<file path="src/rtl/inst_encoder_if.sv">
// Field-set input and instruction-memory write bus of inst_encoder.
// slave: encoder side; master: field producer / memory model side.
interface inst_encoder_if #(
    parameter int ADDR_W = 8
);
    logic              in_valid;
    logic              in_ready;
    logic              in_fmt;
    logic [6:0]        in_opcode;
    logic [4:0]        in_rd;
    logic [4:0]        in_rs1;
    logic [4:0]        in_rs2;
    logic [2:0]        in_funct3;
    logic [6:0]        in_funct7;
    logic [31:0]       in_imm;
    logic              in_last;
    logic              imem_we;
    logic              imem_ready;
    logic [ADDR_W-1:0] imem_addr;
    logic [31:0]       imem_wdata;
    logic              done;
    logic              full;
    logic              err;

    modport slave (
        input  in_valid, in_fmt, in_opcode, in_rd, in_rs1, in_rs2,
        input  in_funct3, in_funct7, in_imm, in_last, imem_ready,
        output in_ready, imem_we, imem_addr, imem_wdata,
        output done, full, err
    );

    modport master (
        output in_valid, in_fmt, in_opcode, in_rd, in_rs1, in_rs2,
        output in_funct3, in_funct7, in_imm, in_last, imem_ready,
        input  in_ready, imem_we, imem_addr, imem_wdata,
        input  done, full, err
    );
endinterface

</file>
<file path="src/rtl/inst_encoder.sv">
// RV32I R/I-type field encoder with 2-entry FIFO and imem loader.
// Ports: clk, rst_n (async low), bus (inst_encoder_if.slave).
// Option: INST_ENC_RANGE_CHECK_EN drops out-of-range immediates.
module inst_encoder #(
    parameter int ADDR_W = 8
) (
    input  logic           clk,
    input  logic           rst_n,
    inst_encoder_if.slave  bus
);
    logic [31:0]       r_word [2];
    logic [1:0]        r_last;
    logic [1:0]        r_flag;
    logic              r_wptr;
    logic              r_rptr;
    logic [1:0]        r_cnt;
    logic [ADDR_W-1:0] r_addr;
    logic              r_done;
    logic              r_full;
    logic              r_err;

    logic        w_shift;
    logic [31:0] w_word;
    logic        w_flag;
    logic        w_ready;
    logic        w_push;
    logic        w_nonempty;
    logic        w_head_flag;
    logic        w_head_last;
    logic        w_pop;

    assign w_shift = (bus.in_opcode == 7'b0010011) &&
                     ((bus.in_funct3 == 3'b001) ||
                      (bus.in_funct3 == 3'b101));

    always_comb begin
        w_word = '0;
        if (!bus.in_fmt) begin
            w_word = {bus.in_funct7, bus.in_rs2, bus.in_rs1,
                      bus.in_funct3, bus.in_rd, bus.in_opcode};
        end else if (w_shift) begin
            w_word = {bus.in_funct7, bus.in_imm[4:0], bus.in_rs1,
                      bus.in_funct3, bus.in_rd, bus.in_opcode};
        end else begin
            w_word = {bus.in_imm[11:0], bus.in_rs1,
                      bus.in_funct3, bus.in_rd, bus.in_opcode};
        end
    end

`ifdef INST_ENC_RANGE_CHECK_EN
    // Shifts need 0..31; others need bits [31:11] to be pure sign.
    logic w_imm_bad;
    always_comb begin
        w_imm_bad = 1'b0;
        if (bus.in_fmt) begin
            if (w_shift) begin
                w_imm_bad = |bus.in_imm[31:5];
            end else begin
                w_imm_bad = !((&bus.in_imm[31:11]) ||
                              !(|bus.in_imm[31:11]));
            end
        end
    end
    assign w_flag = w_imm_bad;
`else
    // Upper immediate bits are simply truncated away.
    logic w_unused_imm;
    assign w_unused_imm = ^bus.in_imm[31:12];
    assign w_flag = 1'b0;
`endif

    // Registered-only flow control: no path from imem_ready.
    assign w_ready     = !r_full && (r_cnt != 2'd2);
    assign w_push      = bus.in_valid && w_ready;
    assign w_nonempty  = (r_cnt != 2'd0);
    assign w_head_flag = r_flag[r_rptr];
    assign w_head_last = r_last[r_rptr];
    // Flagged heads drain without touching memory.
    assign w_pop = w_nonempty && (w_head_flag || bus.imem_ready);

    always_ff @(posedge clk or negedge rst_n) begin
        if (!rst_n) begin
            for (int i = 0; i < 2; i++) begin
                r_word[i] <= '0;
            end
            r_last <= '0;
            r_flag <= '0;
            r_wptr <= 1'b0;
            r_rptr <= 1'b0;
            r_cnt  <= '0;
            r_addr <= '0;
            r_done <= 1'b0;
            r_full <= 1'b0;
            r_err  <= 1'b0;
        end else begin
            r_done <= w_pop && w_head_last;
            if (w_push) begin
                r_word[r_wptr] <= w_word;
                r_last[r_wptr] <= bus.in_last;
                r_flag[r_wptr] <= w_flag;
                r_wptr         <= ~r_wptr;
                if (w_flag) begin
                    r_err <= 1'b1;
                end
            end
            if (w_pop) begin
                r_rptr <= ~r_rptr;
            end
            case ({w_push, w_pop})
                2'b10:   r_cnt <= r_cnt + 2'd1;
                2'b01:   r_cnt <= r_cnt - 2'd1;
                default: r_cnt <= r_cnt;
            endcase
            if (w_pop) begin
                if (w_head_last) begin
                    r_addr <= '0;
                end else if (!w_head_flag) begin
                    // Last slot written without in_last: memory is full.
                    if (r_addr == {ADDR_W{1'b1}}) begin
                        r_full <= 1'b1;
                    end
                    r_addr <= r_addr + 1'b1;
                end
            end
        end
    end

    assign bus.in_ready   = w_ready;
    assign bus.imem_we    = w_nonempty && !w_head_flag;
    assign bus.imem_addr  = r_addr;
    assign bus.imem_wdata = w_nonempty ? r_word[r_rptr] : 32'h0;
    assign bus.done       = r_done;
    assign bus.full       = r_full;
    assign bus.err        = r_err;
endmodule

</file>
<file path="src/flat_wrapper.sv">
// flat-port wrapper written by rule: the top's interface ports become plain ports
module inst_encoder_flat 
#(
    parameter int ADDR_W = 8
)
  (clk, rst_n, bus_in_valid, bus_in_fmt, bus_in_opcode, bus_in_rd, bus_in_rs1, bus_in_rs2, bus_in_funct3, bus_in_funct7, bus_in_imm, bus_in_last, bus_imem_ready, bus_in_ready, bus_imem_we, bus_imem_addr, bus_imem_wdata, bus_done, bus_full, bus_err);
  inst_encoder_if #(.ADDR_W(ADDR_W)) bus_i ();
  input  logic clk;
  input  logic rst_n;
  input wire logic [$bits(bus_i.in_valid)-1:0] bus_in_valid;
  input wire logic [$bits(bus_i.in_fmt)-1:0] bus_in_fmt;
  input wire logic [$bits(bus_i.in_opcode)-1:0] bus_in_opcode;
  input wire logic [$bits(bus_i.in_rd)-1:0] bus_in_rd;
  input wire logic [$bits(bus_i.in_rs1)-1:0] bus_in_rs1;
  input wire logic [$bits(bus_i.in_rs2)-1:0] bus_in_rs2;
  input wire logic [$bits(bus_i.in_funct3)-1:0] bus_in_funct3;
  input wire logic [$bits(bus_i.in_funct7)-1:0] bus_in_funct7;
  input wire logic [$bits(bus_i.in_imm)-1:0] bus_in_imm;
  input wire logic [$bits(bus_i.in_last)-1:0] bus_in_last;
  input wire logic [$bits(bus_i.imem_ready)-1:0] bus_imem_ready;
  output wire logic [$bits(bus_i.in_ready)-1:0] bus_in_ready;
  output wire logic [$bits(bus_i.imem_we)-1:0] bus_imem_we;
  output wire logic [$bits(bus_i.imem_addr)-1:0] bus_imem_addr;
  output wire logic [$bits(bus_i.imem_wdata)-1:0] bus_imem_wdata;
  output wire logic [$bits(bus_i.done)-1:0] bus_done;
  output wire logic [$bits(bus_i.full)-1:0] bus_full;
  output wire logic [$bits(bus_i.err)-1:0] bus_err;
  assign bus_i.in_valid = bus_in_valid;
  assign bus_i.in_fmt = bus_in_fmt;
  assign bus_i.in_opcode = bus_in_opcode;
  assign bus_i.in_rd = bus_in_rd;
  assign bus_i.in_rs1 = bus_in_rs1;
  assign bus_i.in_rs2 = bus_in_rs2;
  assign bus_i.in_funct3 = bus_in_funct3;
  assign bus_i.in_funct7 = bus_in_funct7;
  assign bus_i.in_imm = bus_in_imm;
  assign bus_i.in_last = bus_in_last;
  assign bus_i.imem_ready = bus_imem_ready;
  assign bus_in_ready = bus_i.in_ready;
  assign bus_imem_we = bus_i.imem_we;
  assign bus_imem_addr = bus_i.imem_addr;
  assign bus_imem_wdata = bus_i.imem_wdata;
  assign bus_done = bus_i.done;
  assign bus_full = bus_i.full;
  assign bus_err = bus_i.err;
  inst_encoder #(.ADDR_W(ADDR_W)) u_core (.clk(clk), .rst_n(rst_n), .bus(bus_i));
endmodule
</file>
<file path="config.mk">
export PLATFORM = asap7
export DESIGN_NAME = inst_encoder_flat
export DESIGN_NICKNAME = d
export VERILOG_FILES = /design/src/rtl/inst_encoder_if.sv /design/src/rtl/inst_encoder.sv /design/src/flat_wrapper.sv
export SDC_FILE = /design/constraint.sdc
export NUM_CORES = 1
export LEC_CHECK = 0
export ABC_AREA = 1
export BUFFER_PORTS_ARGS = -buffer_cell BUFx2_ASAP7_75t_R
export CORE_MARGIN = 1
export CORE_UTILIZATION = 50
export CORNER = TC
export CTS_BUF_LIST = BUFx8_ASAP7_75t_R
export CTS_CLUSTER_SIZE = 30
export DETAILED_ROUTE_END_ITERATION = 10
export GPL_TIMING_DRIVEN = 0
export HOLD_SLACK_MARGIN = 8.0
export PLACE_DENSITY = 0.75
export REMOVE_ABC_BUFFERS = 1
export SYNTH_ARGS = -nofsm -noshare
export SYNTH_HDL_FRONTEND = slang
export SYNTH_SLANG_ARGS = --single-unit
</file>
<file path="constraint.sdc">
# times in ps, capacitances in fF
create_clock -name clk -period 550 [get_ports clk]
set_input_delay 110 -clock clk [delete_from_list [all_inputs] [get_ports clk]]
set_output_delay 110 -clock clk [all_outputs]
set_load 3 [all_outputs]
</file>
# After elaboration in Yosys (flattened, before gate mapping)
# Cells that the tools add are included.
op_classes:
  n_addsub: 3
  multipliers: 0
  div_mod_pow: 0
  order_cmp: 6
  n_eq_ne: 8
  n_shift: 0
  mux: 19
  n_bitwise: 8
  n_reduce_logical: 16
op_table:
  columns: ["cell", "count"]
  rows:
  - ["2-to-1 mux 32 bit", 7]
  - ["bitwise mux 64 bit", 1]
  - ["demux 32 bit (select 1 bit)", 1]
  - ["2-to-1 mux 8 bit", 2]
  - ["adder 8 x 1 -> 8 bit (second input constant)", 1]
  - ["== test 8 bit (second input constant)", 1]
  - ["logical AND 1 bit", 8]
  - ["== test 7 x 5 -> 1 bit (second input constant)", 1]
  - ["2-to-1 mux 1 bit", 5]
  - [">= comparator 2 bit (second input constant)", 2]
  - ["less-than comparator 1 x 2 -> 1 bit (second input constant)", 2]
  - ["!= test 2 bit (second input constant)", 2]
  - ["inverter 1 bit", 4]
  - ["inverter 1 -> 2 bit", 2]
  - ["case mux 2 bit (2 select lines)", 1]
  - ["AND reduction 4 bit", 1]
  - ["nonzero test 2 bit", 2]
  - ["== test 3 x 1 -> 1 bit (second input constant)", 1]
  - ["== test 3 bit (second input constant)", 1]
  - ["adder 2 x 1 -> 2 bit (second input constant)", 1]
  - ["AND 2 bit", 1]
  - ["bitwise mux 2 bit", 1]
  - ["== test 2 x 1 -> 1 bit (second input constant)", 1]
  - ["== test 2 bit (second input constant)", 1]
  - ["other kinds (8)", 10]
totals:
  reg_bits: 82
  latchBits: 0
  ramBits: 0
  mem_bits_ro: 0
  input_bits: 70
  elab_cells: 70
  n_memories: 0

# Depth between registers and ports, before layout
# Gate-level depths: netlist (run 1).
depth:
  word_depth: 6
  ltp_mapped: 9
  mapped_depth_nobuf: 8

# Worst setup path after synthesis (run 1)
# OpenSTA, ideal clock, no wires.
synth_path:
  path_type: "register to output"
  startpoint: "register u_core.r_cnt[0]"
  endpoint: "output bus_imem_wdata[20]"
  arrival_ps: 183.0
  required_ps: 440.0
  slack_ps: 257.0
  stages_incl_launch_ff: 5
  cell_sequence: "DFFASRHQNx1 AND2x4 BUFx2 AO21x1 AOI21x1"
synth_via:
  elab_chain_len: 2
synth_lines:
  columns: ["item", "line_no", "source"]
  rows:
  - ["start, declared", "inst_encoder.sv:16", "logic [1:0] r_cnt;"]
  - ["start signal, assigned", "inst_encoder.sv:110", "2'b10: r_cnt <= r_cnt + 2'd1;"]
  - ["start signal, assigned", "inst_encoder.sv:111", "2'b01: r_cnt <= r_cnt - 2'd1;"]
  - ["start signal, assigned", "inst_encoder.sv:112", "default: r_cnt <= r_cnt;"]
  - ["nonzero test 2 bit", "inst_encoder.sv:75", "assign w_nonempty = (r_cnt != 2'd0);"]
  - ["2-to-1 mux 32 bit", "inst_encoder.sv:131", "assign bus.imem_wdata = w_nonempty ? r_word[r_rptr] : 32'h0;"]
  - ["end, declared", "flat_wrapper.sv:24", "output wire logic [$bits(bus_i.imem_wdata)-1:0] bus_imem_wdata;"]
# Every way passes these cells.

# Worst setup path in the final report (run 1)
layout_path:
  startpoint: "register u_core.r_rptr"
  endpoint: "output bus_imem_wdata[20]"
layout_via:
  elab_chain_len: 5
layout_lines:
  columns: ["item", "line_no", "source"]
  rows:
  - ["start, declared", "inst_encoder.sv:15", "logic r_rptr;"]
  - ["start signal, assigned", "inst_encoder.sv:107", "r_rptr <= ~r_rptr;"]
  - ["inverter 1 -> 2 bit (implied by the code)", "inst_encoder.sv:131", null]
  - ["2-to-1 mux 32 bit (implied by the code) (3 in a row)", "inst_encoder.sv:131", null]
  - ["2-to-1 mux 32 bit", "inst_encoder.sv:131", null]
# Every way passes these cells. The select of a mux whose other input is x is not followed.

==> results of run 1 <==
state kept, by name, summed over array words and instances, names as in the netlist:
signal / flops
u_core.bus.done: 1
u_core.bus.full: 1
u_core.bus.imem_addr: 8
u_core.r_cnt: 2
u_core.r_flag: 2
u_core.r_last: 2
u_core.r_rptr: 1
u_core.r_word: 64
u_core.r_wptr: 1
Yosys cell counts, drive strengths merged:
cell       instances
TIELO              1
AOI21             59
AO21              97
DFFASRHQN         82
OA21               4
XOR2               2
NOR3               2
XNOR2              1
INV               43
TIEHI              1
NOR2              84
BUF               29
AND2              21
OAI21              6
AND3               3
NAND2             26
NAND3             16
per-layer routing:
layer	wire length (µm)	share of wire	vias to the layer above
M2	469	0.35	2541
M3	662	0.50	305
M5	67	0.050	0
M4	135	0.10	65
M7	0	0	-
M1	-	-	1795
M6	0	0	0
worst max-delay path, delay by kind of cell (launching register included):
| kind | cells | cell delay [ps] |
|---|---|---|
| compound gates | 2 | 36 |
| buf+inv | 5 | 176 |
| flops | 1 | 83 |
layout make-up:
cell class	count	area, µm²
Clock buffer	9	1.57
Clock inverter	6	0.423
Fill cell	698	49.0
Inverter	43	1.91
Multi-Input combinational cell	321	31.9
Sequential cell	82	31.1
Tap cell	84	2.45
Tie cell	83	3.63
Timing Repair Buffer	103	9.07
path summary, 6_finish.rpt:
kind | slack, ps | to
worst max register to register | 97 | u_core.r_word[27]$_DFFE_PN0P_
worst min-delay path | 56 | u_core.r_word[26]$_DFFE_PN0P_
worst min register to register | 65 | u_core.r_flag[0]$_DFFE_PN0P_
min in group clk | 65 | u_core.r_flag[0]$_DFFE_PN0P_
worst max-delay path | 81 | bus_imem_wdata[20]
max in group asynchronous | 390 | u_core.r_word[42]$_DFFE_PN0P_
metrics by stage:
| step | TNS (ps) | setup WS (ps) |
|---|---|---|
| after floorplan | -245 | -33.7 |
| after global placement | -6075 | -167 |
| after detailed placement | 0 | 105 |
| after CTS | 0 | 79.5 |
| after global routing | 0 | 65.5 |
| final | 0 | 80.6 |
logic make-up after synthesis:
group,count (synthesis)
flops,82
xor+xnor,3
other cells,2
compound gates,166
simple gates,152
buf+inv,72
report_power, final:
part	total (mW)	internal (mW)	switching, mW
Clock	0.122	0.0596	0.0621
Sequential	0.348	0.283	0.0651
Combinational	0.573	0.250	0.323
==> metrics.md, run 1 <==
| Metric | Value |
|---|---|
| CP Data Arrival Time | 359 ps |
| Total number of H-tree levels | 3 |
| # diodes | 0 |
| Xor and xnor area share after synthesis | 0.00714 |
| Setup Skew | slightly below 4 ps |
| Die width | about 14 µm |
| Post-synthesis simple-gate area fraction | 0.221 |
| Total track usage | 0.0908 |
| Residual DRC | 0 |
| Worst r2r path cells | 7 |
| IO Pins | around 120 |
| WS Path Type | flop to output pin |
| CP Launch Point | u_core.r_rptr$_DFFE_PN0P_ |
| Hold Buf Count CTS | 0 |
| Slowest stage delay, CP | 83 ps |
| Vias in the first global route | roughly 4,600 |
| Post-CTS Setup Inserts | 0 |
| Final instance area | 82.0 µm² |
| PD cells | ~13,000 nW/µm² |
| Biggest area consumer among synthesized cells | DFFASRHQNx1 |
| DPL Wire Length | 986 µm |
| Max-cap violations | 0 |
| Post-synthesis adder-cell area fraction | 0 |
| Final Util | 0.626 |
| Seq/Total Area, Yosys | 0.461 |
| Core area | roughly 130 µm² |
| Status | finished, final reports clean |
| Final period utilization | 0.853 |
| CTS tree | done |
| Clock Latency Late Sink | roughly 54 ps |
| Synthesized area per cell | roughly 0.14 µm² |
| Drt via density | about 6.4 |
| Post-Syn Area | 67.4 µm² |
| Register bit total from synthesis | between 80 and 90 |
| Drt total wl | 1.33 mm |
| RSZ-0062 raised after global routing | false |
| PortBufs | between 90 and 100 |
| P&R area growth vs syn | 21.6% |
| Non-Filler Instances | between 700 and 800 |
| Root Buffer | BUFx8 |
| Chip Height | roughly 14 µm |
| Element type at the critical path end | output pin |
| Grt peak-use layer | M2 |
| Share of post-route cells with drive strength above 1 | 0.233 |
| Gpl congestion | roughly 0.55 |
| Hold slack | 56.4 ps |
| Final #Nets | between 700 and 800 |
| Dpl cell area | about 80 µm² |
| Warnings, synthesis | 1 |
| P_leak | 52.1 nW |
| R2R Path Start | u_core.r_cnt[0]$_DFFE_PN0P_ |
| Synth area leaders | DFFASRHQNx1 (46%), AO21x1 (13%), NOR2x1 (11%) |
| Worst Tran Pin Value | ~300 ps |
| Relative max-transition margin | 0.0548 |
| Synth cell types | 24 |
| Total grt overflow | 0 |
| Die ar. | about 190 µm² |
| Crit path max-delay cell type | DFFASRHQNx1 |
| Startpoint types | flop |
| Largest family of logic cells by synthesized area | compound AO/OA/AOI/OAI gates |
| Compound-gate portion of the synthesized area | 0.244 |
| Row Count | 42 |
| Post-Place Cells | a little over 700 |
| Pin count of the biggest net entering global routing | between 60 and 70 |
| Initial Util | 0.515 |
| Pwr Total | 1.04 mW |
| Final Hold Fails | 0 |
| Post-layout min period | 469 ps |
| DR pass1 iterations | 4 |
| GRT M3 Usage | 0.184 |
| Vias | about 4,700 |
| Num CTS Buffers | 9 |
| Clk buf depth | 2 |
| Drt initial violations | roughly 110 |
| Final setup viols | 0 |
| Crit path max fanout | 18 |
| Routed WL per cell | between 1.5 and 2 µm |
| Global-route wire length before repair | approximately 2.2 mm |
| Final max-slew violation count | 0 |
| Most common cell after layout, fill and taps aside | AO21x1 |
| Clk slew on worst S/H paths | approximately 17 ps |
| M4 usage in global routing | 0.0291 |
| Area fraction of the dominant cell type after synthesis | 0.461 |
| Resized Gates After CTS | 0 |
| Max frequency | 2130 MHz |
| Most frequent cells in the layout | AO21x1 (97), BUFx2 (92), NOR2x1 (83) |
| Number of nets with antenna violations after routing | 0 |
| Min-delay worst type | input pin to asynchronous set/reset pin |
| Clock sink total | 82 |
| Worst-path cell chain | BUFx6f > BUFx10 > INVx2 > BUFx12f > AO21x1 > AOI21x1 > BUFx2 |
| Cells after synthesis | ~480 |
| Global routing usage on M2 | 0.199 |
| Peak VDD IR | about 4.2 mV |
| Critical Path RT | 440 ps |
Power figures use the tool's default switching activity.
==> run 2: changes to the inputs <==
--- a/config.mk
+++ b/config.mk
@@ -6,16 +6,16 @@
 export NUM_CORES = 1
 export LEC_CHECK = 0
 export ABC_AREA = 1
-export BUFFER_PORTS_ARGS = -buffer_cell BUFx2_ASAP7_75t_R
 export CORE_MARGIN = 1
 export CORE_UTILIZATION = 50
 export CORNER = TC
 export CTS_BUF_LIST = BUFx8_ASAP7_75t_R
 export CTS_CLUSTER_SIZE = 30
 export DETAILED_ROUTE_END_ITERATION = 10
+export DONT_BUFFER_PORTS = 1
 export GPL_TIMING_DRIVEN = 0
 export HOLD_SLACK_MARGIN = 8.0
-export PLACE_DENSITY = 0.75
+export PLACE_DENSITY = 0.68
 export REMOVE_ABC_BUFFERS = 1
 export SYNTH_ARGS = -nofsm -noshare
 export SYNTH_HDL_FRONTEND = slang
==> run 2 against run 1 <==
Against the previous run: first-iteration DRC count decreased by 28%; combinational power decreased by 13%; flip-flop and latch count unchanged; clock power increased by 4%; utilization decreased by 5.7 points; routed wire length decreased by 5.5%.
==> metrics.md, run 2 (synthesized netlist as in run 1, its figures left out) <==
| Metric | Value |
|---|---|
| Status | finished, final reports clean |
| Final #Nets | between 600 and 700 |
| Drt initial violations | roughly 80 |
| PD cells | approximately 13,000 nW/µm² |
| Post-Place Cells | roughly 620 |
| Total number of H-tree levels | 3 |
| Relative max-transition margin | 0.0644 |
| CP Data Arrival Time | about 500 ps |
| Clock Latency Late Sink | around 54 ps |
| Share of post-route cells with drive strength above 1 | 0.103 |
| Core area | 131 µm² |
| Min-delay worst type | input pin to asynchronous set/reset pin |
| Pin count of the biggest net entering global routing | slightly above 80 |
| TNS Setup | 0 ps |
| Drt via density | approximately 6.7 |
| Peak VDD IR | between 4 and 5 mV |
| Post-layout min period | 471 ps |
| # diodes | 0 |
| Total grt overflow | 0 |
| Post-CTS Setup Inserts | 0 |
| IO Pins | around 120 |
| Gpl congestion | between 0.5 and 0.6 |
| Drt total wl | 1.26 mm |
| Global-route wire length before repair | 2.04 mm |
| Residual DRC | 0 |
| Startpoint types | flop |
| Worst Tran Pin Value | between 200 and 300 ps |
| Switching part of the total power | 0.439 |
| Element type at the critical path end | flop |
| Most common cell after layout, fill and taps aside | AO21x1 |
| Final setup viols | 0 |
| Final Hold Fails | 0 |
| Non-Filler Instances | 637 |
| Max FFs per register | 64 |
| P&R area growth vs syn | 10.6% |
| Setup Skew | between 2 and 3 ps |
| Most frequent cells in the layout | AO21x1 (97), NOR2x1 (83), DFFASRHQNx1 (82), TIEHIx1 (82), AOI21x1 (59) |
| PortBufs | 0 |
| Final period utilization | 0.856 |
| CTS tree | done |
| Reg with most FFs | u_core.r_word |
| P_leak | ~44 nW |
| Final max-slew violation count | 0 |
| Clock sink total | a little over 80 |
| Total track usage | 0.0884 |
| Hold slack | 32.3 ps |
| Net Sw Power | 0.428 mW |
| Resized Gates After CTS | 0 |
| DR pass1 iterations | 4 |
| Max-cap violations | 0 |
| DPL Wire Length | approximately 890 µm |
| Die width | about 14 µm |
| Crit path max fanout | 61 |
| Root Buffer | BUFx8 |
| Num CTS Buffers | 9 |
| Pint | ~0.55 mW |
| Max frequency | 2120 MHz |
| Chip Height | ~14 µm |
| Hold Buf Count CTS | 0 |
| Dpl cell area | 72.4 µm² |
| Final Util | 0.569 |
| Clk pwr share | 0.131 |
| Seq pwr share | 0.359 |
| Routed WL per cell | slightly below 2 µm |
| Vias in the first global route | 4,166 |
| Logic pwr share | 0.511 |
| RSZ-0062 raised after global routing | false |
| Initial Util | 0.515 |
| Row Count | between 40 and 50 |
| WS Path Type | flop to flop |
| Clk buf depth | 2 |
| Clk slew on worst S/H paths | 16 ps |
| Number of nets with antenna violations after routing | 0 |
| Critical Path RT | 580 ps |
| Die ar. | roughly 190 µm² |
| Vias | between 4,000 and 5,000 |
| Final instance area | around 75 µm² |
run 2: per-stage QoR:
stage	total power, mW	setup slack [ps]
2_1_floorplan	0.776	-33.7
3_3_place_gp	0.830	-169
3_5_place_dp	0.855	84.2
4_1_cts	0.982	79.3
5_1_grt	1.01	58.6
6_report	0.974	79.0
run 2: path summary, 6_finish.rpt:
path                                                   start                             endpoint  slack [ps]  depth (start not counted)
worst max-delay path             u_core.r_cnt[0]$_DFFE_PN0P_        u_core.r_word[27]$_DFFE_PN0P_          79                          7
worst min register to register  u_core.r_flag[0]$_DFFE_PN0P_         u_core.r_flag[0]$_DFFE_PN0P_          66                          1
min in group clk                               bus_in_rs1[1]        u_core.r_word[16]$_DFFE_PN0P_          58                          1
worst min-delay path                                   rst_n  u_core.bus.imem_addr[6]$_DFFE_PN0P_          32                          0
max in group asynchronous                              rst_n        u_core.r_word[26]$_DFFE_PN0P_         485                          0
worst max register to register   u_core.r_cnt[0]$_DFFE_PN0P_        u_core.r_word[27]$_DFFE_PN0P_          79                          7
run 2: layer usage:
metal  up-vias  routed length [µm]  GRT usage
M7           -                   0          0
M6           0                   0          0
M5           2                  72     0.0370
M4          68                 148     0.0431
M3         252                 584      0.169
M2        2327                 456      0.189
M1        1606                   -          -
run 2: area by class of cell:
cell class | count | area, µm²
Fill cell | 687 | 56.5
Inverter | 43 | 1.91
Sequential cell | 82 | 31.1
Clock inverter | 6 | 0.394
Clock buffer | 10 | 1.75
Timing Repair Buffer | 8 | 1.52
Tap cell | 84 | 2.45
Multi-Input combinational cell | 321 | 31.9
Tie cell | 83 | 3.63
run 2: power groups by stage:
| stage | clock network, mW | logic (mW) | registers (mW) |
|---|---|---|---|
| after floorplan | 0 | 0.420 | 0.356 |
| after global placement | 0 | 0.465 | 0.364 |
| after detailed placement | 0 | 0.501 | 0.354 |
| after CTS | 0.129 | 0.503 | 0.350 |
| after global routing | 0.135 | 0.525 | 0.355 |
| final | 0.127 | 0.497 | 0.349 |
run 2: critical path: stages (launching register included):
cell,delay (ps)
DFFASRHQNx1,77
INVx1,31
OA21x2,41
NAND2x2,23
NOR2x2,122
INVx1,77
AND2x2,42
AOI21x1,13
==> run 3: changes to the inputs <==
--- a/config.mk
+++ b/config.mk
@@ -6,6 +6,7 @@
 export NUM_CORES = 1
 export LEC_CHECK = 0
 export ABC_AREA = 1
+export CORE_ASPECT_RATIO = 1.1
 export CORE_MARGIN = 1
 export CORE_UTILIZATION = 50
 export CORNER = TC
@@ -16,7 +17,6 @@
 export GPL_TIMING_DRIVEN = 0
 export HOLD_SLACK_MARGIN = 8.0
 export PLACE_DENSITY = 0.68
-export REMOVE_ABC_BUFFERS = 1
 export SYNTH_ARGS = -nofsm -noshare
 export SYNTH_HDL_FRONTEND = slang
 export SYNTH_SLANG_ARGS = --single-unit
==> run 3 against run 2 <==
Against the previous run: via count is 3.9% higher; total power rose by 1.5%; register-to-register slack improved by 170 ps; routed wire length up 6.7%; utilization up 1.0 points; critical path depth down 3; largest cell class unchanged; largest power group unchanged.
==> metrics.md, run 3 (synthesized netlist as in run 1, its figures left out) <==
| Metric | Value |
|---|---|
| Core area | between 100 and 150 µm² |
| Drt initial violations | around 160 |
| Pin count of the biggest net entering global routing | 83 |
| Number of nets with antenna violations after routing | 0 |
| Vias in the first global route | 4,292 |
| Global-route wire length before repair | 2.15 mm |
| Hold slack | just over 30 ps |
| Max frequency | ~2700 MHz |
| PD cells | 13,000 nW/µm² |
| Final Hold Fails | 0 |
| Crit path max fanout | 10 |
| Relative max-transition margin | 0.602 |
| Gpl congestion | approximately 0.55 |
| Clk slew on worst S/H paths | 18 ps |
| P_leak | about 45 nW |
| Residual DRC | 0 |
| Clock sink total | between 80 and 90 |
| Worst Tran Pin Value | 127 ps |
| Area of the multi-input gates | 31.9 µm² |
| Status | finished, final reports clean |
| Pwr Total | ~1 mW |
| Share of post-route cells with drive strength above 1 | 0.134 |
| CP Data Arrival Time | 259 ps |
| Die ar. | approximately 190 µm² |
| TNS Setup | 0 ps |
| DPL Wire Length | ~980 µm |
| Max-cap violations | 0 |
| Num CTS Buffers | 9 |
| Hold Buf Count CTS | 0 |
| Final #Nets | between 600 and 700 |
| Clk buf depth | 2 |
| Element type at the critical path end | output pin |
| Total number of H-tree levels | 3 |
| Final Util | 0.579 |
| Total track usage | 0.0927 |
| CTS tree | done |
| Post-Place Cells | approximately 650 |
| Chip Height | ~14 µm |
| DR pass1 iterations | 4 |
| Most common cell after layout, fill and taps aside | AO21x1 |
| Setup Skew | roughly 3.9 ps |
| Startpoint types | flop |
| Reg-to-reg slack, setup | 249 ps |
| Row Count | 44 |
| FILL cells | about 700 |
| Post-CTS Setup Inserts | 0 |
| Routed WL per cell | 2.03 µm |
| PortBufs | 0 |
| Dpl cell area | between 70 and 80 µm² |
| Drt total wl | roughly 1.3 mm |
| Final period utilization | 0.672 |
| Min-delay worst type | input pin to asynchronous set/reset pin |
| Fin worst setup slack | about 180 ps |
| Peak VDD IR | roughly 5.2 mV |
| Final setup viols | 0 |
| Final max-slew violation count | 0 |
| Post-layout min period | ~370 ps |
| Most frequent cells in the layout | AO21x1 (97), NOR2x1 (83), DFFASRHQNx1 (82), TIEHIx1 (82), AOI21x1 (59) |
| WS Path Type | flop to output pin |
| Drt via density | about 6.7 |
| RSZ-0062 raised after global routing | false |
| Reg with most FFs | u_core.r_word |
| Register area | around 31 µm² |
| Resized Gates After CTS | 0 |
| Non-Filler Instances | 662 |
| Total grt overflow | 0 |
| Final instance area | ~76 µm² |
| Clock Latency Late Sink | between 50 and 60 ps |
| P&R area growth vs syn | 12.4% |
| Vias | roughly 4,400 |
| Critical Path RT | roughly 440 ps |
| Max FFs per register | 64 |
| Initial Util | 0.515 |
| Root Buffer | BUFx8 |
| Placement Setup Slack | 240 ps |
| Die width | roughly 13 µm |
| IO Pins | between 100 and 150 |
| # diodes | 0 |
run 3: changes by cell type in the layout (fill, tap and decap cells not counted):
| cell | before | now |
|---|---|---|
| INVx6 | 0 | 1 |
| BUFx12f | 1 | 0 |
| BUFx3 | 0 | 6 |
| INVx2 | 5 | 1 |
| BUFx10 | 4 | 0 |
| INVx4 | 0 | 2 |
| INVx1 | 42 | 43 |
| BUFx4f | 0 | 2 |
| BUFx2 | 0 | 18 |
run 3: power breakdown:
| group | switching [mW] | internal, mW |
|---|---|---|
| sequential | 0.0626 | 0.283 |
| combinational | 0.309 | 0.200 |
| clock | 0.0671 | 0.0669 |
| total | 0.438 | 0.550 |
run 3: routing by layer:
metal,vias up,GRT usage,wire length [µm]
M1,1648,-,-
M2,2428,0.211,489
M3,274,0.177,639
M4,69,0.0371,151
M5,0,0.0319,65
M6,0,0,0
M7,-,0,0
run 3: cell type report:
cell class,instances,area share
multi-input combinational,321,0.420
sequential,82,0.410
tie,83,0.0479
tap,88,0.0339
buffer,29,0.0331
inverter,43,0.0250
clock buffer,10,0.0231
clock inverter,6,0.00673
run 3: worst max-delay path, stage by stage, from the launching register on:
cell,delay (ps)
DFFASRHQNx1,77
AND2x4,36
BUFx2,35
AO21x1,30
AOI21x1,25
run 3: path summary, 6_finish.rpt:
| kind | startpoint | endpoint | cells after the start |
|---|---|---|---|
| setup / recovery | u_core.r_cnt[0]$_DFFE_PN0P_ | bus_imem_wdata[21] | 4 |
| setup reg to reg | u_core.r_cnt[0]$_DFFE_PN0P_ | u_core.r_word[60]$_DFFE_PN0P_ | 8 |
| min in group clk | bus_in_opcode[3] | u_core.r_word[35]$_DFFE_PN0P_ | 1 |
| hold reg to reg | u_core.r_flag[0]$_DFFE_PN0P_ | u_core.r_flag[0]$_DFFE_PN0P_ | 1 |
| max in group asynchronous | rst_n | u_core.r_flag[0]$_DFFE_PN0P_ | 0 |
| hold / removal | rst_n | u_core.r_cnt[1]$_DFFE_PN0P_ | 0 |
